$ cat src/rtl/mem_arb_pkg.sv
// Shared definitions for the data-memory port arbiter: default widths,
// access-owner encoding, arbitration FSM states and a saturating counter helper.
package mem_arb_pkg;

    localparam int MEM_ARB_ADDR_W = 10;
    localparam int MEM_ARB_DATA_W = 8;

    typedef enum logic [1:0] {
        OWN_NONE = 2'd0,
        OWN_CPU  = 2'd1,
        OWN_DBG  = 2'd2
    } owner_e;

    typedef enum logic [1:0] {
        ST_IDLE = 2'd0,
        ST_LOCK = 2'd1,
        ST_FAIR = 2'd2
    } state_e;

    // Increment that sticks at all-ones instead of wrapping.
    function automatic logic [15:0] sat_inc16(input logic [15:0] v);
        logic [15:0] r;
        if (v == 16'hFFFF) begin
            r = v;
        end else begin
            r = v + 16'd1;
        end
        return r;
    endfunction

endpackage

$ cat src/rtl/mem_arb_rdpipe.sv
// Read-return steering for the memory port arbiter. Tracks which requester
// owns each issued access for two cycles so that synchronous-RAM read data is
// presented to the correct requester with a one-cycle valid strobe. Each
// requester's rdata holds the last word it received between strobes.
module mem_arb_rdpipe
    import mem_arb_pkg::*;
#(
    parameter int DATA_W = MEM_ARB_DATA_W
) (
    input  logic              clk,
    input  logic              rst_n,
    input  owner_e            issue_own_i,
    input  logic              issue_rd_i,
    input  logic [DATA_W-1:0] mem_rdata_i,
    output logic              cpu_rvalid_o,
    output logic [DATA_W-1:0] cpu_rdata_o,
    output logic              dbg_rvalid_o,
    output logic [DATA_W-1:0] dbg_rdata_o
);

    owner_e            s1_own_q;
    logic              s1_rd_q;
    logic              cpu_rvalid_q;
    logic              dbg_rvalid_q;
    logic [DATA_W-1:0] cpu_hold_q;
    logic [DATA_W-1:0] dbg_hold_q;

    // Owner/read-flag pipeline and per-requester data holding registers.
    always_ff @(posedge clk or negedge rst_n) begin
        if (!rst_n) begin
            s1_own_q     <= OWN_NONE;
            s1_rd_q      <= 1'b0;
            cpu_rvalid_q <= 1'b0;
            dbg_rvalid_q <= 1'b0;
            cpu_hold_q   <= {DATA_W{1'b0}};
            dbg_hold_q   <= {DATA_W{1'b0}};
        end else begin
            s1_own_q     <= issue_own_i;
            s1_rd_q      <= issue_rd_i;
            cpu_rvalid_q <= s1_rd_q && (s1_own_q == OWN_CPU);
            dbg_rvalid_q <= s1_rd_q && (s1_own_q == OWN_DBG);
            if (cpu_rvalid_q) begin
                cpu_hold_q <= mem_rdata_i;
            end
            if (dbg_rvalid_q) begin
                dbg_hold_q <= mem_rdata_i;
            end
        end
    end

    // RAM data passes straight through in the valid cycle, held copy otherwise.
    always_comb begin
        if (cpu_rvalid_q) begin
            cpu_rdata_o = mem_rdata_i;
        end else begin
            cpu_rdata_o = cpu_hold_q;
        end
        if (dbg_rvalid_q) begin
            dbg_rdata_o = mem_rdata_i;
        end else begin
            dbg_rdata_o = dbg_hold_q;
        end
    end

    assign cpu_rvalid_o = cpu_rvalid_q;
    assign dbg_rvalid_o = dbg_rvalid_q;

endmodule

$ cat src/rtl/mem_port_arbiter.sv
// Two-requester arbiter for the single data-memory port (CPU control unit and
// debug/loader master). One access per cycle, registered issue to the RAM,
// CPU priority with natural alternation, and a bounded locked burst for the
// debug master that is forcibly broken after MAX_LOCK grants.
// Optional grant statistics counters are built when MEM_ARB_STATS_EN is defined.
module mem_port_arbiter
    import mem_arb_pkg::*;
#(
    parameter int ADDR_W   = MEM_ARB_ADDR_W,
    parameter int DATA_W   = MEM_ARB_DATA_W,
    parameter int MAX_LOCK = 8
) (
    input  logic              clk,
    input  logic              rst_n,
    input  logic              cpu_req,
    input  logic              cpu_we,
    input  logic [ADDR_W-1:0] cpu_addr,
    input  logic [DATA_W-1:0] cpu_wdata,
    output logic              cpu_gnt,
    output logic              cpu_rvalid,
    output logic [DATA_W-1:0] cpu_rdata,
    input  logic              dbg_req,
    input  logic              dbg_we,
    input  logic [ADDR_W-1:0] dbg_addr,
    input  logic [DATA_W-1:0] dbg_wdata,
    input  logic              dbg_lock,
    output logic              dbg_gnt,
    output logic              dbg_rvalid,
    output logic [DATA_W-1:0] dbg_rdata,
    output logic              dbg_lock_lost,
`ifdef MEM_ARB_STATS_EN
    input  logic              stats_clr,
    output logic [15:0]       cpu_gnt_cnt,
    output logic [15:0]       dbg_gnt_cnt,
`endif
    output logic              mem_we,
    output logic [ADDR_W-1:0] mem_addr,
    output logic [DATA_W-1:0] mem_wdata,
    input  logic [DATA_W-1:0] mem_rdata
);

    localparam logic [7:0] LOCK_MAX_C = 8'(MAX_LOCK);

    state_e            state_q;
    state_e            state_d;
    logic [7:0]        lock_cnt_q;
    logic [7:0]        lock_cnt_d;
    logic              dbg_low_q;
    logic              cpu_gnt_q;
    logic              dbg_gnt_q;
    logic              lost_q;
    logic              lost_d;
    logic              mem_we_q;
    logic [ADDR_W-1:0] mem_addr_q;
    logic [DATA_W-1:0] mem_wdata_q;

    owner_e            grant_s;
    logic              cpu_elig_s;
    logic              dbg_elig_s;
    logic              sel_we_s;
    logic [ADDR_W-1:0] sel_addr_s;
    logic [DATA_W-1:0] sel_wdata_s;
    logic              issue_rd_s;

    // A requester that is seeing its grant this cycle may not be issued again.
    assign cpu_elig_s = cpu_req && !cpu_gnt_q;
    assign dbg_elig_s = dbg_req && !dbg_gnt_q;

    // Arbitration decision and next FSM state / lock bookkeeping.
    always_comb begin
        state_d    = state_q;
        lock_cnt_d = lock_cnt_q;
        lost_d     = 1'b0;
        grant_s    = OWN_NONE;
        case (state_q)
            ST_IDLE: begin
                if (cpu_elig_s) begin
                    grant_s = OWN_CPU;
                end else if (dbg_elig_s) begin
                    grant_s = OWN_DBG;
                    if (dbg_lock) begin
                        state_d    = ST_LOCK;
                        lock_cnt_d = 8'd1;
                    end else begin
                        state_d = ST_IDLE;
                    end
                end else begin
                    state_d = ST_IDLE;
                end
            end
            ST_LOCK: begin
                if (lock_cnt_q == LOCK_MAX_C) begin
                    // Burst exhausted: break the lock and let the CPU in first.
                    lost_d     = 1'b1;
                    state_d    = ST_FAIR;
                    lock_cnt_d = 8'd0;
                end else if (!dbg_req) begin
                    if (dbg_low_q) begin
                        state_d    = ST_IDLE;
                        lock_cnt_d = 8'd0;
                    end else begin
                        state_d = ST_LOCK;
                    end
                end else if (!dbg_lock) begin
                    state_d    = ST_IDLE;
                    lock_cnt_d = 8'd0;
                end else if (dbg_elig_s) begin
                    grant_s    = OWN_DBG;
                    lock_cnt_d = lock_cnt_q + 8'd1;
                end else begin
                    state_d = ST_LOCK;
                end
            end
            ST_FAIR: begin
                if (!cpu_req) begin
                    state_d = ST_IDLE;
                end else if (cpu_elig_s) begin
                    grant_s = OWN_CPU;
                    state_d = ST_IDLE;
                end else begin
                    state_d = ST_FAIR;
                end
            end
            default: begin
                state_d    = ST_IDLE;
                lock_cnt_d = 8'd0;
            end
        endcase
    end

    // Select the winning request's write enable, address and data.
    always_comb begin
        case (grant_s)
            OWN_CPU: begin
                sel_we_s    = cpu_we;
                sel_addr_s  = cpu_addr;
                sel_wdata_s = cpu_wdata;
            end
            OWN_DBG: begin
                sel_we_s    = dbg_we;
                sel_addr_s  = dbg_addr;
                sel_wdata_s = dbg_wdata;
            end
            default: begin
                sel_we_s    = 1'b0;
                sel_addr_s  = {ADDR_W{1'b0}};
                sel_wdata_s = {DATA_W{1'b0}};
            end
        endcase
        if (grant_s != OWN_NONE) begin
            issue_rd_s = !sel_we_s;
        end else begin
            issue_rd_s = 1'b0;
        end
    end

    // FSM state, grant pulses and registered RAM command.
    always_ff @(posedge clk or negedge rst_n) begin
        if (!rst_n) begin
            state_q     <= ST_IDLE;
            lock_cnt_q  <= 8'd0;
            dbg_low_q   <= 1'b0;
            cpu_gnt_q   <= 1'b0;
            dbg_gnt_q   <= 1'b0;
            lost_q      <= 1'b0;
            mem_we_q    <= 1'b0;
            mem_addr_q  <= {ADDR_W{1'b0}};
            mem_wdata_q <= {DATA_W{1'b0}};
        end else begin
            state_q     <= state_d;
            lock_cnt_q  <= lock_cnt_d;
            dbg_low_q   <= !dbg_req;
            cpu_gnt_q   <= (grant_s == OWN_CPU);
            dbg_gnt_q   <= (grant_s == OWN_DBG);
            lost_q      <= lost_d;
            mem_we_q    <= sel_we_s;
            mem_addr_q  <= sel_addr_s;
            mem_wdata_q <= sel_wdata_s;
        end
    end

    mem_arb_rdpipe #(
        .DATA_W (DATA_W)
    ) u_rdpipe (
        .clk          (clk),
        .rst_n        (rst_n),
        .issue_own_i  (grant_s),
        .issue_rd_i   (issue_rd_s),
        .mem_rdata_i  (mem_rdata),
        .cpu_rvalid_o (cpu_rvalid),
        .cpu_rdata_o  (cpu_rdata),
        .dbg_rvalid_o (dbg_rvalid),
        .dbg_rdata_o  (dbg_rdata)
    );

`ifdef MEM_ARB_STATS_EN
    logic [15:0] cpu_cnt_q;
    logic [15:0] dbg_cnt_q;

    // Saturating grant counters; clear wins over increment.
    always_ff @(posedge clk or negedge rst_n) begin
        if (!rst_n) begin
            cpu_cnt_q <= 16'd0;
            dbg_cnt_q <= 16'd0;
        end else if (stats_clr) begin
            cpu_cnt_q <= 16'd0;
            dbg_cnt_q <= 16'd0;
        end else begin
            if (grant_s == OWN_CPU) begin
                cpu_cnt_q <= sat_inc16(cpu_cnt_q);
            end
            if (grant_s == OWN_DBG) begin
                dbg_cnt_q <= sat_inc16(dbg_cnt_q);
            end
        end
    end

    assign cpu_gnt_cnt = cpu_cnt_q;
    assign dbg_gnt_cnt = dbg_cnt_q;
`endif

    assign cpu_gnt       = cpu_gnt_q;
    assign dbg_gnt       = dbg_gnt_q;
    assign dbg_lock_lost = lost_q;
    assign mem_we        = mem_we_q;
    assign mem_addr      = mem_addr_q;
    assign mem_wdata     = mem_wdata_q;

endmodule

$ cat config.mk
export PLATFORM = ihp-sg13g2
export DESIGN_NAME = mem_port_arbiter
export DESIGN_NICKNAME = d
export VERILOG_FILES = /design/src/rtl/mem_arb_pkg.sv /design/src/rtl/mem_arb_rdpipe.sv /design/src/rtl/mem_port_arbiter.sv
export SDC_FILE = /design/constraint.sdc
export NUM_CORES = 1
export LEC_CHECK = 0
export ABC_AREA = 1
export BUFFER_PORTS_ARGS = -buffer_cell sg13g2_buf_2
export CAP_MARGIN = 20
export CORE_ASPECT_RATIO = 1.4
export CORE_UTILIZATION = 35
export CTS_CLUSTER_DIAMETER = 120
export CTS_CLUSTER_SIZE = 8
export DETAILED_ROUTE_END_ITERATION = 6
export MAX_ROUTING_LAYER = Metal4
export PLACE_DENSITY_LB_ADDON = 0.05
export SETUP_SLACK_MARGIN = 0.5
export SYNTH_ARGS = -nofsm -noshare
export SYNTH_HDL_FRONTEND = slang
export SYNTH_HIERARCHICAL = 1
export SYNTH_SLANG_ARGS = --single-unit
$ cat constraint.sdc
create_clock -name clk -period 1.4 [get_ports clk]
set_input_delay 0.42 -clock clk [delete_from_list [all_inputs] [get_ports clk]]
set_output_delay 0.42 -clock clk [all_outputs]
set_load 0.02 [all_outputs]
==> results of run 1 <==
## routing by layer
| metal | vias to the layer above | GRT usage [%] | share of wire, % |
|---|---|---|---|
| Metal5 | - | - | 0 |
| Metal4 | 0 | 0 | 0 |
| Metal3 | 0 | 8.95 | 42 |
| Metal2 | 875 | 16.2 | 58 |
| Metal1 | 1186 | - | - |
## sequential cells by signal, summed over array words and instances, names as in the netlist
name / count
u_rdpipe/cpu_rvalid_o: 1
mem_we: 1
state_q: 2
u_rdpipe/dbg_hold_q: 8
cpu_gnt: 1
mem_wdata: 8
u_rdpipe/s1_own_q: 2
dbg_gnt: 1
u_rdpipe/cpu_hold_q: 8
mem_addr: 10
u_rdpipe/dbg_rvalid_o: 1
u_rdpipe/s1_rd_q: 1
dbg_lock_lost: 1
dbg_low_q: 1
lock_cnt_q: 8
## metrics by stage
step / hold slack, ns / setup slack, ns / total power [mW]
3_3_place_gp: 0.235 / 0.0917 / 4.08
3_5_place_dp: 0.239 / 0.0568 / 4.09
4_1_cts: 0.251 / 0.189 / 5.33
6_report: 0.250 / 0.212 / 5.46
5_1_grt: 0.261 / 0.144 / 5.71
2_1_floorplan: 0.230 / 0.236 / 3.59
## synthesized netlist by cell type (2+ instances only)
master | count | share of area, %
a21oi_1 | 5 | 0.99
and2_1 | 2 | 0.40
buf_1 | 2 | 0.32
buf_16 | 2 | 2.0
buf_8 | 2 | 1.0
dfrbpq_1 | 54 | 58
inv_1 | 35 | 4.2
inv_16 | 2 | 1.5
nand2_1 | 79 | 13
nand2_2 | 37 | 8.8
nand3_1 | 10 | 2.0
nand4_1 | 2 | 0.48
nor2_1 | 10 | 1.6
nor2b_2 | 2 | 0.55
nor3_1 | 2 | 0.40
o21ai_1 | 22 | 4.4
## area by class of cell
class	count	area [µm²]	share of cell area, %
inverter	39	296	4.36
clock inverter	2	10.9	0.160
sequential	54	2680	39.6
multi-input combinational	174	1640	24.2
timing repair buffer	148	2020	29.8
clock buffer	9	131	1.93
## what timing repair did
action	CTS	global route
setup endpoints to repair	71	71
pin swaps	25	4
setup buffers	25	13
gates resized for setup	68	17
## where the power goes
group	total [mW]	internal, mW	switching (mW)
logic	2.08	1.20	0.879
clock network	0.564	0.241	0.323
registers	2.82	2.68	0.139
## cell families (layout without fill, tap and decap cells)
group | after synthesis | in the layout
AND/OR/NAND/NOR | 147 | 147
AO/OA/AOI/OAI | 27 | 27
buffers and inverters | 45 | 198
flip-flops | 54 | 54
## worst max-delay path by stage
| stage | startpoint | endpoint | slack (ns) | cells after the start |
|---|---|---|---|---|
| after floorplan | dbg_req | u_rdpipe/s1_rd_q | 0.24 | 8 |
| after global placement | dbg_req | lock_cnt_q[7] | 0.09 | 9 |
| after detailed placement | dbg_req | lock_cnt_q[3] | 0.06 | 9 |
| after CTS | u_rdpipe/dbg_rvalid_o | dbg_rdata[0] | 0.19 | 5 |
| after global routing | u_rdpipe/dbg_rvalid_o | dbg_rdata[0] | 0.14 | 5 |
| final | u_rdpipe/dbg_rvalid_o | dbg_rdata[0] | 0.21 | 5 |
## worst max-delay path: cells and delay by family (launching register included)
kind	cells	cell delay [ns]
buf+inv	3	0.23
flops	1	0.21
simple gates	2	0.09
==> impl_results.md, run 1 <==
* R2R cell count at 10
* Clock skew at 0.00612 ns
* WHS Path Cells at 1
* Cts hold-fix bufs at 0
* Max stage delay cell, worst path: dfrbpq_2
* Library cells used by synthesis at 21
* Max-cap violations at 0
* Detailed Place HPWL at 7120 µm
* Clock Latency Late Sink at 0.24 ns
* DR vias at 2,061
* Fin util at 53.4%
* DRT Wirelength at 9410 µm
* Well Taps at 0
* Cell count after synthesis at 273
* Net count, final at 477
* Drt pass-1 iters at 4
* Max-fanout violation count at 0
* Crit path capture type: primary output
* Number of DRC markers in iteration 0 at 73
* Total CTS buffers at 9
* Count of final max-slew check failures at 0
* Share of layout cells above drive strength 1 at 52.3%
* Largest net degree at the start of global routing at 9
* WHS Endpoint: u_rdpipe/dbg_rvalid_o
* Worst-path clk slew at 0.05 ns
* Hold_sp: u_rdpipe/s1_own_q[0]
* Synth Register Bits at 54
* Worst r2r dst: mem_wdata[6]
* Register area share after synthesis at 57.8%
* CTS tree: done
* Routed wire per std cell at 22.1 µm
* Clock tree buffer depth at 2
* Fin crit share at 84.8%
* Io pins at 91
* Most common cell after layout, fill and taps aside: nand2_2
* Post-synth top flop: dfrbpq_1
* Post-route cell area at 6780 µm²
* Initial antenna violation count at 0
* CP cell instances: buf_8 -> inv_16 -> nand2_2 -> nand2_2 -> buf_8
* Area after DPL at 5560 µm²
* Synthesis warning total at 4
* Final GP Congestion at 0.669
* CTS H-tree depth at 3
* WL Metal3 at 3920 µm
* Crit-path max FO at 8
* Worst R2R Start: lock_cnt_q[0]
* Root Driver: buf_4
* Syn avg cell area at 16.8 µm²
* Total global routing track utilization at 8.46%
* Die Area at 22,400 µm²
* Filler cell count at 725
* Commonest cells after routing, fill and taps aside: 66 x nand2_2, 59 x buf_2, 50 x nand2_1
* Simple-Gate Fraction of Synth Area at 27.5%
* Startpoint Class: flip-flop
* Netlist Area Pre-Place at 4580 µm²
* Initial Util at 36.0%
* Drt via density at 4.84
* Overflow after GRT at 0
* Area fraction in compound gates after synthesis at 5.35%
* ANT nets after route at 0
* Hold Crit Class: reg -> reg
* Die height at 170 µm
* Endpoints failing setup at 0
* Diode count at 0
* Endpoints failing hold at 0
* Leak Pwr at 427 nW
* Pwr Density at 805 nW/µm²
* Largest family of logic cells by synthesized area: simple AND/OR/NAND/NOR gates
* Core area at 12,700 µm²
* Die W at 132 µm
* Inst Count DP at 377
* First-pass GRT wire length at 14,800 µm
* Remaining DRCs at 0
* Max Clk Rate at 842 MHz
* Non-filler instance count after layout at 426
* Site Rows at 35
* Kind of critical path: reg -> out
* Syn nets at 324
* VDD IR max at 6360 µV
* WL Metal4 at 0 µm
* Outcome: complete, no violations
* # port buffers at 90
* CP Data Arrival Time at 0.77 ns
* Worst slew margin at 91.4%
* Min Tclk post-route at 1.19 ns
* Xor/xnor share of the synthesized area at 0%
* Setup TNS at 0 ns
* Worst-margin pin slew at 0.216 ns
* Mux share of post-synthesis cell area at 0%
* CP peak stage delay at 0.21 ns
* RSZ-0062 raised after global routing: true
* Vias in the first global route at 2,246
* Clock sink count at 54
* Layout area overhead at 48.2%
* Metal2 WL at 5480 µm
* R2R setup slack at 0.38 ns
* Data required, critical path at 0.98 ns
Power figures use the tool's default switching activity.
==> inputs of run 2 (changes only) <==
--- a/config.mk
+++ b/config.mk
@@ -5,7 +5,7 @@
 export SDC_FILE = /design/constraint.sdc
 export NUM_CORES = 1
 export LEC_CHECK = 0
-export ABC_AREA = 1
+export ABC_AREA = 0
 export BUFFER_PORTS_ARGS = -buffer_cell sg13g2_buf_2
 export CAP_MARGIN = 20
 export CORE_ASPECT_RATIO = 1.4
==> constraint.sdc (replaced) <==
create_clock -name clk -period 1.21 [get_ports clk]
set_input_delay 0.363 -clock clk [delete_from_list [all_inputs] [get_ports clk]]
set_output_delay 0.363 -clock clk [all_outputs]
set_load 0.02 [all_outputs]
==> run 2 against run 1 <==
Effect of this change:
- the flow now finishes with violations (negative setup slack)
- count of clock-buffer cells in the layout rose by 4
- non-clock buffer count is 16 higher
- die area decreased by 4.9%
==> impl_results.md, run 2 <==
* Clock tree buffer depth at 2 (unchanged)
* Outcome: finished, violations left
* Failing checks: negative setup slack
* Post-synth top flop: dfrbpq_1
* Cts hold-fix bufs at 0 (unchanged)
* RSZ-0062 raised after global routing: true
* Syn avg cell area at 21.4 µm² (+28%)
* Startpoint Class: flip-flop
* Core area at 12,000 µm² (-5.8%)
* Routed wire per std cell at 26.1 µm (+18%)
* Well Taps at 0 (unchanged)
* Count of final max-slew check failures at 0 (unchanged)
* Simple-Gate Fraction of Synth Area at 12.9% (-15 points)
* Commonest cells after routing, fill and taps aside: 60 x buf_2, 58 x buf_8, 46 x buf_1
* Largest family of logic cells by synthesized area: compound AO/OA/AOI/OAI gates
* Hold_ws at 0.260 ns (+0.00990 ns)
* # port buffers at 90 (unchanged)
* Clock Latency Late Sink at 0.24 ns (about the same)
* Data required, critical path at 0.85 ns (-0.13 ns)
* Synth Register Bits at 54 (unchanged)
* Max-fanout violation count at 0 (unchanged)
* Count leader, synth: dfrbpq_1
* Metal2 WL at 5690 µm (+3.8%)
* Largest net degree at the start of global routing at 9 (unchanged)
* CTS H-tree depth at 3 (unchanged)
* Root Driver: buf_4
* Crit path capture type: primary output
* Crit-path max FO at 5 (-3)
* ANT nets after route at 0 (unchanged)
* Worst-path clk slew at 0.05 ns (about the same)
* Initial antenna violation count at 0 (unchanged)
* Xor/xnor share of the synthesized area at 0% (unchanged)
* Highest Signal Layer: Metal4
* Net count, final at 416 (-13%)
* Area fraction in compound gates after synthesis at 13.0% (+7.6 points)
* WL Metal4 at 120 µm (+120 µm)
* Mux share of post-synthesis cell area at 6.78% (+6.8 points)
* Max reg flops at 10 (unchanged)
* Drt via density at 5.29 (+9.3%)
* Non-filler instance count after layout at 369 (-13%)
* Overflow after GRT at 0 (unchanged)
* Vias in the first global route at 2,110 (-6.1%)
* Die height at 166 µm (-2.6%)
* Clock skew at 0.00719 ns (+0.00107 ns)
* Remaining DRCs at 0 (unchanged)
* First-pass GRT wire length at 14,600 µm (-1.6%)
* Initial Util at 35.8% (-0.25 points)
* CTS tree: done
* Worst slew margin at 91.4% (about the same)
* Detailed Place HPWL at 7060 µm (-0.86%)
* Leak Pwr at 395 nW (-7.5%)
* Max Clk Rate at 826 MHz
* Fin crit share at 100%
* Cell count after synthesis at 200 (-27%)
* Post-synth top cells: 54 x dfrbpq_1, 27 x a21o_1, 20 x and2_1
* Final Power at 5.88 mW (+7.7%)
* Number of DRC markers in iteration 0 at 100 (+37%)
* Endpoints failing setup at 1 (+1)
* Total global routing track utilization at 8.56% (+0.098 points)
* Diode count at 0 (unchanged)
* Synthesis warning total at 4 (unchanged)
* Top cell type's share of synthesized area at 61.8% (+4.0 points)
* WL Metal3 at 3810 µm (-3.0%)
* Fin util at 56.6% (+3.2 points)
* Setup TNS at -0.000556 ns (-0.000556 ns)
* Netlist Area Pre-Place at 4280 µm² (-6.4%)
* CP Data Arrival Time at 0.85 ns (+0.08 ns)
* Total CTS buffers at 9 (unchanged)
* Layout area overhead at 58.0%
* Hold Crit Class: reg -> reg
* DRT Wirelength at 9610 µm (+2.2%)
* Filler cell count at 635 (-12%)
* Syn nets at 251 (-23%)
* VDD IR max at 6060 µV (-4.8%)
* Library cells used by synthesis at 24 (+14%)
* Pwr Density at 868 nW/µm² (+7.9%)
* Setup WS post-layout at -0.000556 ns (-0.213 ns)
* Drt pass-1 iters at 4 (unchanged)
* Register area share after synthesis at 61.8% (+4.0 points)
* DR vias at 1,951 (-5.3%)
* Die W at 129 µm (-2.4%)
* Inst Count DP at 321 (-15%)
* Largest area contributor in the netlist: dfrbpq_1
* Min Tclk post-route at 1.21 ns
* Site Rows at 34 (-2.9%)
* Io pins at 91 (unchanged)
* Final GP Congestion at 0.664 (-0.75%)
* Share of layout cells above drive strength 1 at 49.1% (-3.3 points)
* Die Area at 21,300 µm² (-4.9%)
* Endpoints failing hold at 0 (unchanged)
* Max-cap violations at 0 (unchanged)
* Clock sink count at 54 (unchanged)
* Most common cell after layout, fill and taps aside: buf_2
* Worst-margin pin slew at 0.216 ns (-0.000439 ns)
* Synth area leaders: dfrbpq_1 62%, a21o_1 8.0%, mux2_1 6.8%, and2_1 4.2%, a22oi_1 2.3%
* Kind of critical path: reg -> out
-- run 2: cell types whose count changed in the layout (fill, tap and decap cells not counted), moves of 17 or more --
cell / before / now
and2_1: 2 / 19
a21o_1: 0 / 27
nand2_1: 50 / 6
nand2_2: 66 / 3
inv_1: 33 / 14
o21ai_1: 22 / 4
-- run 2: area by class of cell --
type / instances / area (µm²) / share of cell area [%]
Clock inverter: 2 / 10.9 / 0.161
Inverter: 12 / 65.3 / 0.965
Sequential cell: 54 / 2680 / 39.6
Multi-Input combinational cell: 124 / 1490 / 22.0
Clock buffer: 13 / 160 / 2.36
Timing Repair Buffer: 164 / 2370 / 35.0
-- run 2: path summary, 6_finish.rpt --
check / start / endpoint / slack [ns] / cells past startpoint
max in group asynchronous: rst_n / u_rdpipe/cpu_hold_q[2] / 0.55 / 2
min in group asynchronous: rst_n / mem_addr[3] / 0.37 / 1
hold reg to reg: u_rdpipe/s1_own_q[0] / u_rdpipe/dbg_rvalid_o / 0.26 / 1
setup reg to reg: lock_cnt_q[6] / lock_cnt_q[3] / 0.02 / 7
setup / recovery: u_rdpipe/dbg_rvalid_o / dbg_rdata[5] / -0.0006 / 3
hold / removal: u_rdpipe/s1_own_q[0] / u_rdpipe/dbg_rvalid_o / 0.26 / 1
-- run 2: critical path, stage by stage, from the launching register on --
cell and delay [ns]:
dfrbpq_2 0.24, buf_1 0.10, mux2_2 0.20, buf_8 0.09
-- run 2: cells by family after synthesis --
logic type      count (synthesis)
flops                          54
buf+inv                        22
compound gates                 48
mux                            16
simple gates                   60
-- run 2: stage by stage --
| step | setup WS, ns | instance area (µm²) |
|---|---|---|
| 3_5_place_dp | -0.0667 | 5410 |
| 4_1_cts | -0.0146 | 6570 |
| 5_1_grt | -0.0893 | 6770 |
| 6_report | -0.000556 | 6770 |
| 3_3_place_gp | -0.0329 | 5410 |
| 2_1_floorplan | 0.0596 | 4370 |
-- run 2: routing by layer --
layer | vias to the layer above | global-route usage [%]
Metal1 | 1075 | -
Metal2 | 857 | 16.4
Metal3 | 19 | 9.11
Metal4 | 0 | 0
Metal5 | - | -
-- run 2: where the power goes --
part	total [mW]	switching, mW	internal [mW]
clock network	0.707	0.390	0.317
logic	2.06	0.746	1.31
registers	3.11	0.119	2.99
-- run 2: what timing repair did --
item | in CTS | in global routing
resized for setup | 74 | 17
endpoints found under the setup margin | 75 | 78
setup buffers | 24 | 9
pin swaps | 4 | 2
==> inputs of run 3 (changes only) <==
--- a/config.mk
+++ b/config.mk
@@ -9,13 +9,15 @@
 export BUFFER_PORTS_ARGS = -buffer_cell sg13g2_buf_2
 export CAP_MARGIN = 20
 export CORE_ASPECT_RATIO = 1.4
+export CORE_MARGIN = 30
 export CORE_UTILIZATION = 35
+export CTS_BUF_LIST = sg13g2_buf_16
 export CTS_CLUSTER_DIAMETER = 120
 export CTS_CLUSTER_SIZE = 8
 export DETAILED_ROUTE_END_ITERATION = 6
 export MAX_ROUTING_LAYER = Metal4
 export PLACE_DENSITY_LB_ADDON = 0.05
-export SETUP_SLACK_MARGIN = 0.5
+export SETUP_SLACK_MARGIN = 0.3
 export SYNTH_ARGS = -nofsm -noshare
 export SYNTH_HDL_FRONTEND = slang
 export SYNTH_HIERARCHICAL = 1
==> run 3 against run 2 <==
Effect of this change:
- utilization fell by 3.1 points
- sequential share of layout area rose by 1.9 points
- register-to-register slack improved by 0.07 ns
- first-iteration DRC count shrank 34%
- critical path depth grew 5
- critical path type is now reg -> reg
- clock power increased by 130%
- the run now ends clean
- final area shrank 5.5%
- clock skew down 0.0025 ns
- hold slack worse by 0.014 ns
- via count shrank 2.5%
- die area up 37%
- cell count decreased by 2.2%
==> impl_results.md, run 3 (synthesized netlist as in run 2, its figures left out) <==
* Outcome: complete, no violations
* Net count, final at 409 (-1.7%)
* CTS tree: done
* Site Rows at 34 (unchanged)
* Initial Util at 35.8% (unchanged)
* Root Driver: buf_16
* WHS Path Cells at 1 (unchanged)
* Pwr Density at 1000 nW/µm² (+15%)
* Max-fanout violation count at 0 (unchanged)
* Detailed Place HPWL at 8180 µm (+16%)
* Io pins at 91 (unchanged)
* Kind of critical path: reg -> reg
* Total global routing track utilization at 6.74% (-1.8 points)
* Final Power at 6.41 mW (+9.0%)
* Core area at 12,000 µm² (unchanged)
* Largest net degree at the start of global routing at 9 (unchanged)
* Crit path to: mem_wdata[2]
* Worst setup startpoint: lock_cnt_q[4]
* Count of final max-slew check failures at 0 (unchanged)
* Non-filler instance count after layout at 361 (-2.2%)
* RSZ-0062 raised after global routing: true
* Final GP Congestion at 0.693 (+4.3%)
* Number of DRC markers in iteration 0 at 66 (-34%)
* R2R cell count at 8 (+1)
* Startpoint Class: flip-flop
* Crit-path max FO at 4 (-1)
* Worst-margin pin slew at 0.218 ns (+0.00161 ns)
* Clock sink count at 54 (unchanged)
* Hold Crit Class: reg -> reg
* Drt via density at 5.27 (-0.35%)
* Clock Latency Late Sink at 0.16 ns (-0.08 ns)
* CP cell instances: nor4_2 -> nand4_1 -> buf_1 -> nand3_1 -> nand2_2 -> buf_2 -> buf_8 -> a21o_1
* Clock tree buffer depth at 2 (unchanged)
* Worst-path clk slew at 0.02 ns (-0.03 ns)
* Data required, critical path at 1.26 ns (+0.41 ns)
* Worst r2r dst: mem_wdata[2]
* Min Tclk post-route at 1.12 ns (-0.0914 ns)
* Post-route cell area at 6400 µm² (-5.5%)
* Drt pass-1 iters at 5 (+1)
* Vias in the first global route at 2,013 (-4.6%)
* WL Metal3 at 4050 µm (+6.5%)
* CP peak stage delay at 0.18 ns (-0.06 ns)
* Endpoints failing setup at 0 (-1)
* Setup TNS at 0 ns (+0.000556 ns)
* Share of layout cells above drive strength 1 at 37.7% (-11 points)
* Diode count at 0 (unchanged)
* Overflow after GRT at 0 (unchanged)
* Area after DPL at 5330 µm² (-1.5%)
* VDD IR max at 9100 µV (+50%)
* Most common cell after layout, fill and taps aside: buf_2
* Routed wire per std cell at 28.8 µm (+11%)
* Die height at 191 µm (+15%)
* Hold_ws at 0.245 ns (-0.0145 ns)
* Leak Pwr at 403 nW (+2.0%)
* Max stage delay cell, worst path: dfrbpq_2
* Max Clk Rate at 894 MHz (+8.2%)
* Inst Count DP at 318 (-0.93%)
* Commonest cells after routing, fill and taps aside: 84 x buf_2, 49 x dfrbpq_1, 41 x buf_1
* Worst slew margin at 91.3% (about the same)
* CP Data Arrival Time at 1.17 ns (+0.32 ns)
* R2R setup slack at 0.09 ns (+0.07 ns)
* First-pass GRT wire length at 15,100 µm (+3.7%)
* DRT Wirelength at 10,400 µm (+8.2%)
* ANT nets after route at 0 (unchanged)
* Clock skew at 0.00470 ns (-0.00249 ns)
* Crit path capture type: flip-flop
* Die Area at 29,300 µm² (+37%)
* Remaining DRCs at 0 (unchanged)
* DR vias at 1,902 (-2.5%)
* Endpoints failing hold at 0 (unchanged)
* # port buffers at 90 (unchanged)
* Die W at 154 µm (+19%)
* Fin crit share at 92.5% (-7.6 points)
* Metal2 WL at 6230 µm (+9.6%)
* CTS H-tree depth at 3 (unchanged)
* Total CTS buffers at 9 (unchanged)
* WL Metal4 at 112 µm (-6.7%)
* Max reg flops at 10 (unchanged)
* Well Taps at 0 (unchanged)
* Worst R2R Start: lock_cnt_q[4]
* Initial antenna violation count at 0 (unchanged)
* Max-cap violations at 0 (unchanged)
* Layout area overhead at 49.3%
-- run 3: through the flow --
step | utilization [%] | setup slack, ns
2_1_floorplan | - | 0.0596
3_3_place_gp | 44.5 | -0.0776
3_5_place_dp | 44.5 | -0.0856
4_1_cts | 52.1 | 0.0745
5_1_grt | 53.4 | 0.00349
6_report | 53.4 | 0.0908
-- run 3: cell type report --
cell class	instances	area, µm²
Sequential cell	54	2650
Inverter	12	65.3
Fill cell	666	5570
Clock inverter	5	27.2
Multi-Input combinational cell	124	1410
Clock buffer	9	408
Timing Repair Buffer	157	1830
-- run 3: layer usage --
metal   GRT usage (%)  share of wire, %  vias to the layer above
Metal2           13.4                60                      816
Metal1              -                 -                     1065
Metal5              -                 0                        -
Metal4              0               1.1                        0
Metal3           6.82                39                       21
-- run 3: worst min-delay path by stage --
| stage | from | to | slack [ns] |
|---|---|---|---|
| after global routing | u_rdpipe/s1_own_q[0] | u_rdpipe/dbg_rvalid_o | 0.25 |
| after detailed placement | u_rdpipe/s1_own_q[0] | u_rdpipe/dbg_rvalid_o | 0.24 |
| after global placement | u_rdpipe/s1_own_q[0] | u_rdpipe/dbg_rvalid_o | 0.24 |
| after floorplan | u_rdpipe/s1_own_q[0] | u_rdpipe/dbg_rvalid_o | 0.23 |
| final | u_rdpipe/s1_own_q[0] | u_rdpipe/dbg_rvalid_o | 0.25 |
| after CTS | u_rdpipe/s1_own_q[0] | u_rdpipe/dbg_rvalid_o | 0.24 |
-- run 3: worst max-delay path, delay by kind of cell, from the launching register on --
kind	cells	cell delay [ns]
flip-flops	1	0.18
AO/OA/AOI/OAI	1	0.10
AND/OR/NAND/NOR	4	0.45
buffers and inverters	3	0.28
-- run 3: repair_timing --
action | in CTS | in global routing
gates resized for setup | 29 | 13
setup endpoints to repair | 50 | 51
hold buffers | 0 | 0
hold endpoints to repair | 0 | 0
pin swaps | 4 | 4
gates cloned | 0 | 0
setup buffers | 22 | 7
-- run 3: power by group --
group / switching, mW / internal [mW]
clock: 0.514 / 1.09
combinational: 0.726 / 0.992
sequential: 0.0881 / 2.99
